`src/rtl/decoder_seq_pkg.sv`:
```
// decoder_seq_pkg: mode encodings, FSM state type and per-bit decode helpers
// shared by decoder_seq and onehot_dec.
package decoder_seq_pkg;

  localparam logic [1:0] MODE_DIRECT = 2'd0;
  localparam logic [1:0] MODE_SCAN   = 2'd1;
  localparam logic [1:0] MODE_ACCUM  = 2'd2;
  localparam logic [1:0] MODE_THERMO = 2'd3;

  typedef logic [2:0] state_t;
  localparam state_t ST_IDLE   = 3'd0;
  localparam state_t ST_DIRECT = 3'd1;
  localparam state_t ST_ACCUM  = 3'd2;
  localparam state_t ST_SCAN   = 3'd3;
  localparam state_t ST_THERMO = 3'd4;

  // Bit 'pos' of a w-wide one-hot of idx; out-of-range idx decodes to all zeros.
  function automatic logic onehot_bit(input int unsigned idx, input int unsigned pos,
                                      input int unsigned w);
    return (idx < w) && (idx == pos);
  endfunction

  // Bit 'pos' of a w-wide thermometer (bits [idx:0] set); out-of-range idx saturates.
  function automatic logic thermo_bit(input int unsigned idx, input int unsigned pos,
                                      input int unsigned w);
    return (idx >= w) || (pos <= idx);
  endfunction

endpackage

```
`src/rtl/decoder_seq_onehot_dec.sv`:
```
// onehot_dec: combinational IN_W-to-OUT_W decoder (one-hot or thermometer)
// with an out-of-range flag. One instance is shared by every mode.
module onehot_dec
  import decoder_seq_pkg::*;
#(
  parameter int IN_W  = 3,
  parameter int OUT_W = 8
) (
  input  logic [IN_W-1:0]  sel,
  input  logic             thermo,
  output logic [OUT_W-1:0] vec,
  output logic             rng
);

  for (genvar i = 0; i < OUT_W; i++) begin : g_bit
    assign vec[i] = thermo ? thermo_bit(32'(sel), i, OUT_W)
                           : onehot_bit(32'(sel), i, OUT_W);
  end

  assign rng = 32'(sel) >= 32'(OUT_W);

endmodule

```
`src/rtl/decoder_seq.sv`:
```
// decoder_seq: registered binary-to-one-hot decoder with valid/ready input,
// DIRECT / ACCUM / SCAN modes and range checking.
// Optional THERMO mode (mode=3) when DECODER_SEQ_THERMO_EN is defined;
// otherwise mode=3 decodes exactly like DIRECT.
module decoder_seq
  import decoder_seq_pkg::*;
#(
  parameter int IN_W     = 3,
  parameter int OUT_W    = 8,
  parameter int SCAN_DIV = 4
) (
  input  logic             clk,
  input  logic             rst_n,
  input  logic             enable,
  input  logic [1:0]       mode,
  input  logic             clear,
  input  logic             in_valid,
  output logic             in_ready,
  input  logic [IN_W-1:0]  dec_in,
  output logic [OUT_W-1:0] dec_out,
  output logic             out_valid,
  output logic [IN_W-1:0]  scan_idx,
  output logic             wrap,
  output logic             range_err
);

  localparam int              PW       = (SCAN_DIV > 1) ? $clog2(SCAN_DIV) : 1;
  localparam logic [PW-1:0]   PRE_TC   = PW'(SCAN_DIV - 1);
  localparam logic [IN_W-1:0] IDX_LAST = IN_W'(OUT_W - 1);

  state_t           state, nxt_state;
  logic [PW-1:0]    presc;
  logic [IN_W-1:0]  idx_nxt, dec_sel;
  logic [OUT_W-1:0] dec_vec;
  logic             dec_rng, thermo_sel, chg, accept, scan_tc;

  // Next state: enable low parks in IDLE, otherwise mode picks the state.
  always_comb begin
    nxt_state = ST_IDLE;
    if (enable) begin
      case (mode)
        MODE_SCAN:   nxt_state = ST_SCAN;
        MODE_ACCUM:  nxt_state = ST_ACCUM;
`ifdef DECODER_SEQ_THERMO_EN
        MODE_THERMO: nxt_state = ST_THERMO;
`endif
        default:     nxt_state = ST_DIRECT;
      endcase
    end
  end

  assign chg = (nxt_state != state);

  // Ready drops in the cycle a mode change is pending so no input is
  // consumed by a state that is about to be left.
  assign in_ready = enable && !chg &&
                    (state == ST_DIRECT || state == ST_ACCUM || state == ST_THERMO);
  assign accept   = in_valid && in_ready;
  assign scan_tc  = (presc == PRE_TC);
  assign idx_nxt  = (scan_idx == IDX_LAST) ? '0 : scan_idx + 1'b1;

  // Decoder input: dec_in normally; in SCAN the index being stepped to,
  // or 0 on SCAN entry and on clear.
  always_comb begin
    dec_sel = dec_in;
    if (nxt_state == ST_SCAN)
      dec_sel = (state != ST_SCAN || clear) ? '0 : idx_nxt;
  end

`ifdef DECODER_SEQ_THERMO_EN
  assign thermo_sel = (state == ST_THERMO);
`else
  assign thermo_sel = 1'b0;
`endif

  onehot_dec #(.IN_W(IN_W), .OUT_W(OUT_W)) u_dec (
    .sel    (dec_sel),
    .thermo (thermo_sel),
    .vec    (dec_vec),
    .rng    (dec_rng)
  );

  // State, output register, prescaler and scan index.
  always_ff @(posedge clk or negedge rst_n) begin
    if (!rst_n) begin
      state     <= ST_IDLE;
      dec_out   <= '0;
      out_valid <= 1'b0;
      scan_idx  <= '0;
      presc     <= '0;
      wrap      <= 1'b0;
      range_err <= 1'b0;
    end else begin
      state     <= nxt_state;
      out_valid <= 1'b0;
      wrap      <= 1'b0;
      range_err <= 1'b0;
      if (chg) begin
        presc    <= '0;
        scan_idx <= '0;
        dec_out  <= (nxt_state == ST_SCAN) ? dec_vec : '0;
      end else begin
        case (state)
          ST_SCAN: begin
            if (clear) begin
              presc    <= '0;
              scan_idx <= '0;
              dec_out  <= dec_vec;
            end else if (scan_tc) begin
              presc     <= '0;
              scan_idx  <= idx_nxt;
              dec_out   <= dec_vec;
              out_valid <= 1'b1;
              wrap      <= (scan_idx == IDX_LAST);
            end else begin
              presc <= presc + 1'b1;
            end
          end
          ST_ACCUM: begin
            // clear wins; a simultaneous input is still consumed
            if (clear)       dec_out <= '0;
            else if (accept) dec_out <= dec_out | dec_vec;
            out_valid <= accept;
            range_err <= accept && dec_rng;
          end
          ST_IDLE: dec_out <= '0;
          default: begin
            if (accept) dec_out <= dec_vec;
            out_valid <= accept;
            range_err <= accept && dec_rng;
          end
        endcase
      end
    end
  end

endmodule

```
`config.mk`:
```
export PLATFORM = asap7
export DESIGN_NAME = decoder_seq
export DESIGN_NICKNAME = d
export VERILOG_FILES = /design/src/rtl/decoder_seq_pkg.sv /design/src/rtl/decoder_seq_onehot_dec.sv /design/src/rtl/decoder_seq.sv
export SDC_FILE = /design/constraint.sdc
export NUM_CORES = 1
export LEC_CHECK = 0
export BUFFER_PORTS_ARGS = -buffer_cell BUFx2_ASAP7_75t_R
export CAP_MARGIN = 30
export CELL_PAD_IN_SITES_DETAIL_PLACEMENT = 0
export CELL_PAD_IN_SITES_GLOBAL_PLACEMENT = 1
export CORE_UTILIZATION = 39
export CORNER = BC
export DETAILED_ROUTE_END_ITERATION = 8
export PLACE_DENSITY = 0.72
export SLEW_MARGIN = 20
export SYNTH_ARGS = -nofsm -noshare
export SYNTH_HDL_FRONTEND = slang
export SYNTH_SLANG_ARGS = --single-unit
```
`constraint.sdc`:
```
# times in ps, capacitances in fF
create_clock -name clk -period 280 [get_ports clk]
set_input_delay 0 -clock clk [delete_from_list [all_inputs] [get_ports clk]]
set_output_delay 0 -clock clk [all_outputs]
set_load 1 [all_outputs]
```
# After elaboration in Yosys (flattened, before gate mapping)
# Index checks and enable logic that the tools add are counted.
dict set report op_classes {
  bitwise 1
  eq_ne 20
  n_reduce_logical 14
  addsub 2
  n_mux 29
}
# cell count
set op_table {}
lappend op_table {{2-to-1 mux 8 bit} 7}
lappend op_table {{2-to-1 mux 3 bit} 8}
lappend op_table {{case mux 8 bit (3 select lines)} 1}
lappend op_table {{== test 3 bit, second input constant} 6}
lappend op_table {{== test 3 x 2 -> 1 bit, second input constant} 5}
lappend op_table {{2-to-1 mux 2 bit} 4}
lappend op_table {{!= test 4 bit, second input constant} 2}
lappend op_table {{OR 8 bit} 1}
lappend op_table {{2-to-1 mux 1 bit} 7}
lappend op_table {{== test 3 x 1 -> 1 bit, second input constant} 2}
lappend op_table {{logical NOT 3 bit} 2}
lappend op_table {{nonzero test 5 bit} 1}
lappend op_table {{== test 2 bit, second input constant} 2}
lappend op_table {{case mux 2 bit (2 select lines)} 1}
lappend op_table {{adder 3 x 1 -> 3 bit, second input constant} 1}
lappend op_table {{logical AND 1 bit} 3}
lappend op_table {{logical OR 1 bit} 3}
lappend op_table {{!= test 3 x 2 -> 1 bit, second input constant} 1}
lappend op_table {{!= test 3 bit} 1}
lappend op_table {{AND reduction 3 bit} 1}
lappend op_table {{nonzero test 3 bit} 1}
lappend op_table {{adder 2 x 1 -> 2 bit, second input constant} 1}
lappend op_table {{== test 2 x 1 -> 1 bit, second input constant} 1}
lappend op_table {{case mux 1 bit (2 select lines)} 1}
lappend op_table {{3 further kinds} 3}
dict set report totals {
  input_bits 10
  regBits 18
  out_inout_bits 15
  elab_cells 72
}

# Longest topological paths before layout
# Gate-level depths: netlist of run 1.
dict set report depth {
  ltp_word 12
  depth_mapped 7
  depth_no_buf 6
}

# By module
# Synthesis of run 1 repeated with hierarchy kept, for this count alone.
dict set report unflattened {
  cells_unflattened 158
  hier_area_um2 20.310
}
# mod instances seq_area_each_um2 cells_each area_each_um2
set modules_own_cells {}
lappend modules_own_cells {decoder_seq 1 6.823 137 18.327}
lappend modules_own_cells {onehot_dec 1 0.000 21 1.983}

# Least setup slack after synthesis of run 1
# No wires, ideal clock.
dict set report synth_path {
  path_type {register to register}
  from {register state[0]}
  to {register dec_out[1]}
  slack_ps 84.2
  arrival_ps 180.9
  synth_period_minus_slack_ps 195.8
  n_path_buf 0
  setup_time_ps 14.9
  required_time_ps 265.1
  stages_incl_launch_ff 7
  path_cell_list {DFFASRHQNx1 > INVx1 > AND2x2 > AO221x1 > AO32x2 > NOR2x1 > AO32x1}
}
dict set report synth_via {
  elab_chain_cells 10
  word_cells_on_any_way 30
  classes_between {9 x eq/ne; 10 x mux; 1 x bitwise; 10 x reduce/logical}
}
# item line_no
set synth_rtl {}
lappend synth_rtl {{start, declared} decoder_seq.sv:31} ;# state_t state, nxt_state;
lappend synth_rtl {{start signal, assigned} decoder_seq.sv:94} ;# state <= nxt_state;
lappend synth_rtl {{!= test 3 x 2 -> 1 bit} decoder_seq.sv:67} ;# dec_sel = (state != ST_SCAN || clear) ? '0 : idx_nxt;
lappend synth_rtl {{logical OR 1 bit} decoder_seq.sv:67}
lappend synth_rtl {{2-to-1 mux 3 bit} decoder_seq.sv:67}
lappend synth_rtl {{2-to-1 mux 3 bit} decoder_seq.sv:66} ;# if (nxt_state == ST_SCAN)
lappend synth_rtl {{== test 3 x 1 -> 1 bit} decoder_seq_pkg.sv:20} ;# return (idx < w) && (idx == pos);
lappend synth_rtl {{OR 8 bit} decoder_seq.sv:122} ;# else if (accept) dec_out <= dec_out | dec_vec;
lappend synth_rtl {{2-to-1 mux 8 bit} decoder_seq.sv:122}
lappend synth_rtl {{2-to-1 mux 8 bit} decoder_seq.sv:121} ;# if (clear) dec_out <= '0;
lappend synth_rtl {{case mux 8 bit (3 select lines)} decoder_seq.sv:103} ;# case (state)
lappend synth_rtl {{2-to-1 mux 8 bit} decoder_seq.sv:98} ;# if (chg) begin
lappend synth_rtl {{end signal, assigned} decoder_seq.sv:101} ;# dec_out <= (nxt_state == ST_SCAN) ? dec_vec : '0;
lappend synth_rtl {{end signal, assigned} decoder_seq.sv:108} ;# dec_out <= dec_vec;
lappend synth_rtl {{end signal, assigned} decoder_seq.sv:122}
lappend synth_rtl {{end, declared} decoder_seq.sv:20} ;# output logic [OUT_W-1:0] dec_out,
# Parallel ways exist; a longest one is shown, timed or not. The select of a mux whose other input is x is not followed.
# A chain may end at the register's enable or synchronous reset.

# Worst setup path after layout of run 1
dict set report layout_path {
  from {register state[1]}
  to {register dec_out[5]}
}
dict set report layout_via {
  elab_chain_cells 10
  word_cells_on_any_way 30
  classes_between {9 x eq/ne; 10 x mux; 1 x bitwise; 10 x reduce/logical}
}
# item line_no
set layout_rtl {}
lappend layout_rtl {{!= test 3 x 2 -> 1 bit} decoder_seq.sv:67}
lappend layout_rtl {{logical OR 1 bit} decoder_seq.sv:67}
lappend layout_rtl {{2-to-1 mux 3 bit} decoder_seq.sv:67}
lappend layout_rtl {{2-to-1 mux 3 bit} decoder_seq.sv:66}
lappend layout_rtl {{== test 3 bit} decoder_seq_pkg.sv:20}
lappend layout_rtl {{OR 8 bit} decoder_seq.sv:122}
lappend layout_rtl {{2-to-1 mux 8 bit} decoder_seq.sv:122}
lappend layout_rtl {{2-to-1 mux 8 bit} decoder_seq.sv:121}
lappend layout_rtl {{case mux 8 bit (3 select lines)} decoder_seq.sv:103}
lappend layout_rtl {{2-to-1 mux 8 bit} decoder_seq.sv:98}
# Parallel ways exist; a longest one is shown, timed or not. The select of a mux whose other input is x is not followed.

==> results of run 1 <==
-- cells by family (layout without fill, tap and decap cells) --
| kind of cell | after synthesis | in the layout | synth area share |
|---|---|---|---|
| flip-flops | 17 | 17 | 0.393 |
| other | 2 | 18 | 0.00533 |
| buffers and inverters | 32 | 67 | 0.0996 |
| XOR/XNOR | 5 | 5 | 0.0498 |
| AO/OA/AOI/OAI | 37 | 37 | 0.261 |
| AND/OR/NAND/NOR | 34 | 34 | 0.191 |
-- registers in the layout, summed over array words and instances (netlist names) --
name	count
scan_idx	3
wrap	1
state	2
out_valid	1
dec_out	8
presc	2
-- cell usage in the layout (no fill, tap or decap) --
cell type    instances
AOI221x1             1
OR2x2                3
AO32x2               1
OA211x2              1
XOR2x2               3
DFFASRHQNx1         17
AND3x1               4
AND4x2               1
OA22x2               1
BUFx2               39
AO21x2               1
INVx1               27
OAI21x1              3
AO21x1               7
NOR2x1               5
AOI21x1              2
XNOR2x2              1
NAND2x1              7
OA21x2               4
TIELOx1              1
OR3x1                5
OAI22x1              1
AO221x1              1
NAND3x1              1
AOI22x1              1
AO32x1              11
AND5x1               1
AO22x1               2
AND2x2               5
BUFx12               1
TIEHIx1             17
OR4x1                2
XNOR2x1              1
-- metrics by stage --
stage                util  instances  hold slack [ps]  instance area (sq um)
global placement    0.493        207             7.45                   19.7
floorplan               -        143            -16.9                   17.1
global route        0.528        224            0.930                   21.1
CTS                 0.526        223            0.354                   21.0
detailed placement  0.493        207             7.92                   19.7
finish              0.528        224             1.55                   21.1
-- worst min path at each step --
stage | startpoint | to | cells after the start
after floorplan | rst_n | dec_out[0]$_DFFE_PN0P_ | 0
after global placement | rst_n | state[0]$_DFF_PN0_ | 1
after detailed placement | rst_n | out_valid$_DFF_PN0_ | 1
after CTS | mode[1] | state[1]$_DFF_PN0_ | 3
after global routing | dec_in[0] | dec_out[1]$_DFFE_PN0P_ | 3
final | dec_in[0] | dec_out[1]$_DFFE_PN0P_ | 3
-- metal layers --
layer / vias up / part of all wire / wire length, um
M7: - / 0 / 0
M6: 0 / 0 / 0
M5: 2 / 0.044 / 14
M4: 15 / 0.063 / 20
M3: 48 / 0.50 / 158
M2: 696 / 0.39 / 123
M1: 519 / - / -
-- power by group --
part / switching (mW) / leakage [nW] / internal [mW]
Sequential: 0.00270 / 1.72 / 0.0539
Combinational: 0.0227 / 7.98 / 0.0191
Clock: 0.0309 / 0.359 / 0.0386
Total: 0.0563 / 10.1 / 0.112
-- critical path, cell delays in order, from the launching register on --
cell         delay, ps
DFFASRHQNx1         71
XNOR2x1             26
AND4x2              19
AO221x1             21
AO32x2              30
NOR2x1              20
AO32x1              24
-- cell type report --
cell class                 count  area share
clock buffer                   4      0.0215
inverter                      27      0.0561
multi-input combinational     76       0.391
sequential                    17       0.306
tap                           46      0.0637
tie                           18      0.0374
timing repair buffer          36       0.125
-- what timing repair did --
item,in CTS,in global routing
hold endpoints to repair,25,1
endpoints found under the setup margin,0,0
hold buffers,12,1
==> impl_metrics.toml, run 1 <==
[setup_path]
startpoint = "state[1]$_DFF_PN0_"
arrival_ps = 246
cp-end-kind = "flop"
reg2reg_slack_ps = 55
cp-start-kind = "flop"
worstReg2RegStart = "state[1]$_DFF_PN0_"
worstSetupPathType = "reg2reg"
regToRegEndpoint = "dec_out[5]$_DFFE_PN0P_"
critical_path_required_ps = 302
critPathCapture = "dec_out[5]$_DFFE_PN0P_"
critPathMaxFanout = 10
reg2reg_depth = 6

[grt]
grt_max_degree = 18
top_usage_layer = "M2"
grt_pass1_vias = 1210
grt_pass1_wl_um = 522
grt_usage = 0.0589
grtUsagem4 = 0.0137
grt-ovfl-total = 0
grt.m3_usage = 0.116
globalRoutem2Util = 0.127

[floorplanning]
num_rows = 23
die_h_um = 8.49
initial_core_util = 0.411
die_w_um = 8.49
coreArea_sq_um = 39.9
io_pins = 25
die_area_sq_um = 72.0

[route]
drt-total-wl_um = 317
ant_nets = 0
avgViaCountPerCell = 5.71
vias = 1280
wire_per_inst_um = 1.42
first_pass_iters = 4
drc = 0
drtIter0Drc = 19

[sta]
setup_violations = 0
fmax_mhz = 4450
final-hold-violation-count = 0
skew_ps = 2.31
post-route-min-period_ps = 225
slew_headroom = 0.790
min_period_over_period = 0.803
rsz0062_at_grt = "false"
slew_violations = 0
worst_pin_slew_ps = 67.3
layout_setup_ws_ps = 55.3
finalSetupTns_ps = 0

[clock_network]
post-cts-setup-buffers = 0
clockBufferDepth = 2
cts_resized = 0
path_clk_slew_ps = 23
clock-sinks = 17
ctsHtreeMaxLevel = 1
cts_inserted_buffers = 3
root_buffer = "BUFx2"
cts_tree = "done"
insertion_delay_ps = 34

[synth]
synth.most_common_cell = "INVx1"
synthTopCellsByArea = "DFFASRHQNx1 39%, AO32x1 7.8%, INVx1 7.2%, AO21x1 3.7%, NAND2x1 3.7%"
yosysWarnings = 1
ys_types = 34
synth_top_area_cell = "DFFASRHQNx1"
synthFlopType = "DFFASRHQNx1"
syn_area_sq_um = 16.4
synth-seq-cells = 17
syn_avg_cell_area_sq_um = 0.129
async_flop_share = 1.00
synthTopCellsByCount = "27 x INVx1, 17 x DFFASRHQNx1, 11 x AO32x1"
yosysSeqAreaShare = 0.393
synth_top_area_frac = 0.393
synth_cells = 127

[cells_and_area]
finalNetCount = 189
drive_gt1_frac = 0.343
antenna_cells = 0
fillCellCount = 229
area_delta_synth_final_pct = 28.4
multi_input_area_sq_um = 8.24
ff_latch_area_sq_um = 6.44

[placed_design]
dp_hpwl_um = 251
io_buffers = 23
place_congestion = 0.476
dpl_worst_slack_ps = 60.3

[min_path]
hold_class = "in2reg"

[pwr]
p_leak_nw = 10.1
powerDensity_nw_per_um2 = 7970
finalPower_mw = 0.168
ir_worst_vdd_v = 0.00260

[flow_run]
drv_cap = 0

[outcome]
status = "finished, final reports clean"
No activity file was read; power rests on OpenSTA's default activity.
==> run 2: changes to the inputs <==
--- a/config.mk
+++ b/config.mk
@@ -5,6 +5,7 @@
 export SDC_FILE = /design/constraint.sdc
 export NUM_CORES = 1
 export LEC_CHECK = 0
+export ABC_AREA = 1
 export BUFFER_PORTS_ARGS = -buffer_cell BUFx2_ASAP7_75t_R
 export CAP_MARGIN = 30
 export CELL_PAD_IN_SITES_DETAIL_PLACEMENT = 0
@@ -12,7 +13,7 @@
 export CORE_UTILIZATION = 39
 export CORNER = BC
 export DETAILED_ROUTE_END_ITERATION = 8
-export PLACE_DENSITY = 0.72
+export PLACE_DENSITY = 0.74
 export SLEW_MARGIN = 20
 export SYNTH_ARGS = -nofsm -noshare
 export SYNTH_HDL_FRONTEND = slang
==> constraint.sdc (replaced) <==
# times in ps, capacitances in fF
create_clock -name clk -period 190 [get_ports clk]
set_input_delay 0 -clock clk [delete_from_list [all_inputs] [get_ports clk]]
set_output_delay 0 -clock clk [all_outputs]
set_load 1 [all_outputs]
==> run 2 against run 1 <==
  * The run now ends with setup timing unresolved
  * Utilization is 3.3 points higher
  * Clock skew is 0.58 ps higher
  * Flip-flop and latch count stayed put
  * Register-to-register slack worse by 57 ps
  * Fmax is 17% higher
==> impl_metrics.toml, run 2 <==
[setup_path]
reg2reg_depth = 9
cp-start-kind = "flop"
critical_path_required_ps = 211
startpoint = "state[0]$_DFF_PN0_"
worstReg2RegStart = "state[0]$_DFF_PN0_"
arrival_ps = 212
worstSetupPathType = "reg2reg"
cp-end-kind = "flop"
reg2reg_slack_ps = -1
critPathMaxFanout = 4
regToRegEndpoint = "dec_out[2]$_DFFE_PN0P_"

[grt]
grt_pass1_wl_um = 596
grt_usage = 0.0591
grt_max_degree = 18
grt_pass1_vias = 1409
grt-ovfl-total = 0

[floorplanning]
die_area_sq_um = 82.1
coreArea_sq_um = 47.4
io_pins = 25
initial_core_util = 0.410
num_rows = 25
die_h_um = 9.06
die_w_um = 9.06

[route]
drtIter0Drc = 7
drc = 0
wire_per_inst_um = 1.31
avgViaCountPerCell = 5.27
vias = 1471
first_pass_iters = 2
drt-total-wl_um = 366
ant_nets = 0

[clock_network]
ctsHtreeMaxLevel = 1
path_clk_slew_ps = 25
clockBufferDepth = 2
cts_inserted_buffers = 3
cts_tree = "done"
root_buffer = "BUFx2"
insertion_delay_ps = 34
clock-sinks = 17

[synth]
synthTopCellsByArea = "DFFASRHQNx1 33%, NAND2x1 17%, OAI21x1 7.8%, AOI21x1 7.2%, INVx1 5.0%"
synth-seq-cells = 17
synth_cells = 156
synthFlopType = "DFFASRHQNx1"
async_flop_share = 1.00
ys_types = 23
syn_avg_cell_area_sq_um = 0.125
synthTopCellsByCount = "37 x NAND2x1, 22 x INVx1, 17 x DFFASRHQNx1"
yosysWarnings = 1
syn_area_sq_um = 19.4
yosysSeqAreaShare = 0.332
synth.most_common_cell = "NAND2x1"
synth_top_area_frac = 0.332
synth_top_area_cell = "DFFASRHQNx1"

[pwr]
finalPower_mw = 0.310
ir_worst_vdd_v = 0.00328
p_leak_nw = 14.9
powerDensity_nw_per_um2 = 11700

[cells_and_area]
antenna_cells = 0
largest_register_ffs = 8
reg_top3 = "dec_out: 8 flops, scan_idx: 3 flops"
ff_latch_area_sq_um = 6.44
final_cell_mix = "39 x BUFx2, 35 x NAND2x1, 21 x INVx1, 18 x BUFx3"
drive_gt1_frac = 0.393
top_register = "dec_out"
finalNetCount = 240
fillCellCount = 280
multi_input_area_sq_um = 11.5
area_delta_synth_final_pct = 36.7
final_common_cell = "BUFx2"
layout.cells.non_filler = 279

[outcome]
violations = "setup timing"
status = "finished with violations"

[sta]
fmax_mhz = 5230
post-route-min-period_ps = 191
layout_setup_ws_ps = -1.36
min_period_over_period = 1.01
hold_ws_ps = 3.57
slew_headroom = 0.828
slew_violations = 0
worst_pin_slew_ps = 55.1
skew_ps = 2.89
setup_violations = 7
final-hold-violation-count = 0
rsz0062_at_grt = "true"

[placed_design]
dp_hpwl_um = 292
io_buffers = 23
dp.cells = 257
place_congestion = 0.509

[min_path]
hold_class = "in2async"

[flow_run]
drv_cap = 0
==> run 2: worst max-delay path by stage <==
stage / cells after the start / end
final: 9 / dec_out[2]$_DFFE_PN0P_
after global routing: 10 / dec_out[4]$_DFFE_PN0P_
after CTS: 9 / dec_out[2]$_DFFE_PN0P_
after detailed placement: 10 / dec_out[0]$_DFFE_PN0P_
after global placement: 10 / dec_out[0]$_DFFE_PN0P_
after floorplan: 8 / dec_out[0]$_DFFE_PN0P_
==> run 2: routing by layer <==
metal	global-route usage	routed length (um)	up-vias	share of wire
M1	-	-	609	-
M2	0.124	140	789	0.38
M3	0.121	183	58	0.50
M4	0.0191	27	15	0.074
M5	0.0227	14	0	0.038
M6	0	0	0	0
M7	0	0	-	0
==> run 2: final cells by class <==
type,instances,area share
multi-input combinational,106,0.433
clock buffer,4,0.0170
inverter,27,0.0483
tie,18,0.0296
tap,50,0.0549
timing repair buffer,57,0.175
sequential,17,0.243
==> run 2: cells by family (layout without fill, tap and decap cells) <==
family                 count (synthesis)  count (layout)  synth area share
AND/OR/NAND/NOR                       66              66             0.329
AO/OA/AOI/OAI                         35              35             0.206
buffers and inverters                 31              88            0.0878
flip-flops                            17              17             0.332
XOR/XNOR                               5               5            0.0413
other                                  2              18           0.00450
==> run 2: critical path: stages, from the launching register on <==
cell         delay (ps)
DFFASRHQNx1          57
NOR2x1               16
AND2x4               21
AND2x4               16
AOI21x1              14
BUFx3                19
NAND3x1               8
AOI21x1               9
NAND2x1               8
NAND2x1               8
==> run 2: timing repair <==
item                       4_1_cts  5_1_grt
hold endpoints to repair        24        0
setup endpoints to repair        8       10
resized for setup                3        1
setup buffers                    3        1
pin swaps                       19        4
hold buffers                    14        0
==> run 2: where the power goes <==
part	switching [mW]	internal, mW	leakage [nW]
clock	0.0462	0.0569	0.359
sequential	0.00592	0.0865	1.73
combinational	0.0640	0.0503	12.8
total	0.116	0.194	14.9
==> run 2: through the flow <==
stage | setup TNS, ps | cell area (sq um) | worst slack (ps) | utilization
after floorplan | -52.9 | 20.4 | -6.61 | -
after global placement | -1.26 | 24.6 | -0.757 | 0.519
after detailed placement | -3.60 | 24.6 | -1.12 | 0.519
after CTS | -8.42 | 26.5 | -2.09 | 0.558
after global routing | -62.5 | 26.6 | -8.51 | 0.561
final | -6.91 | 26.6 | -1.36 | 0.561
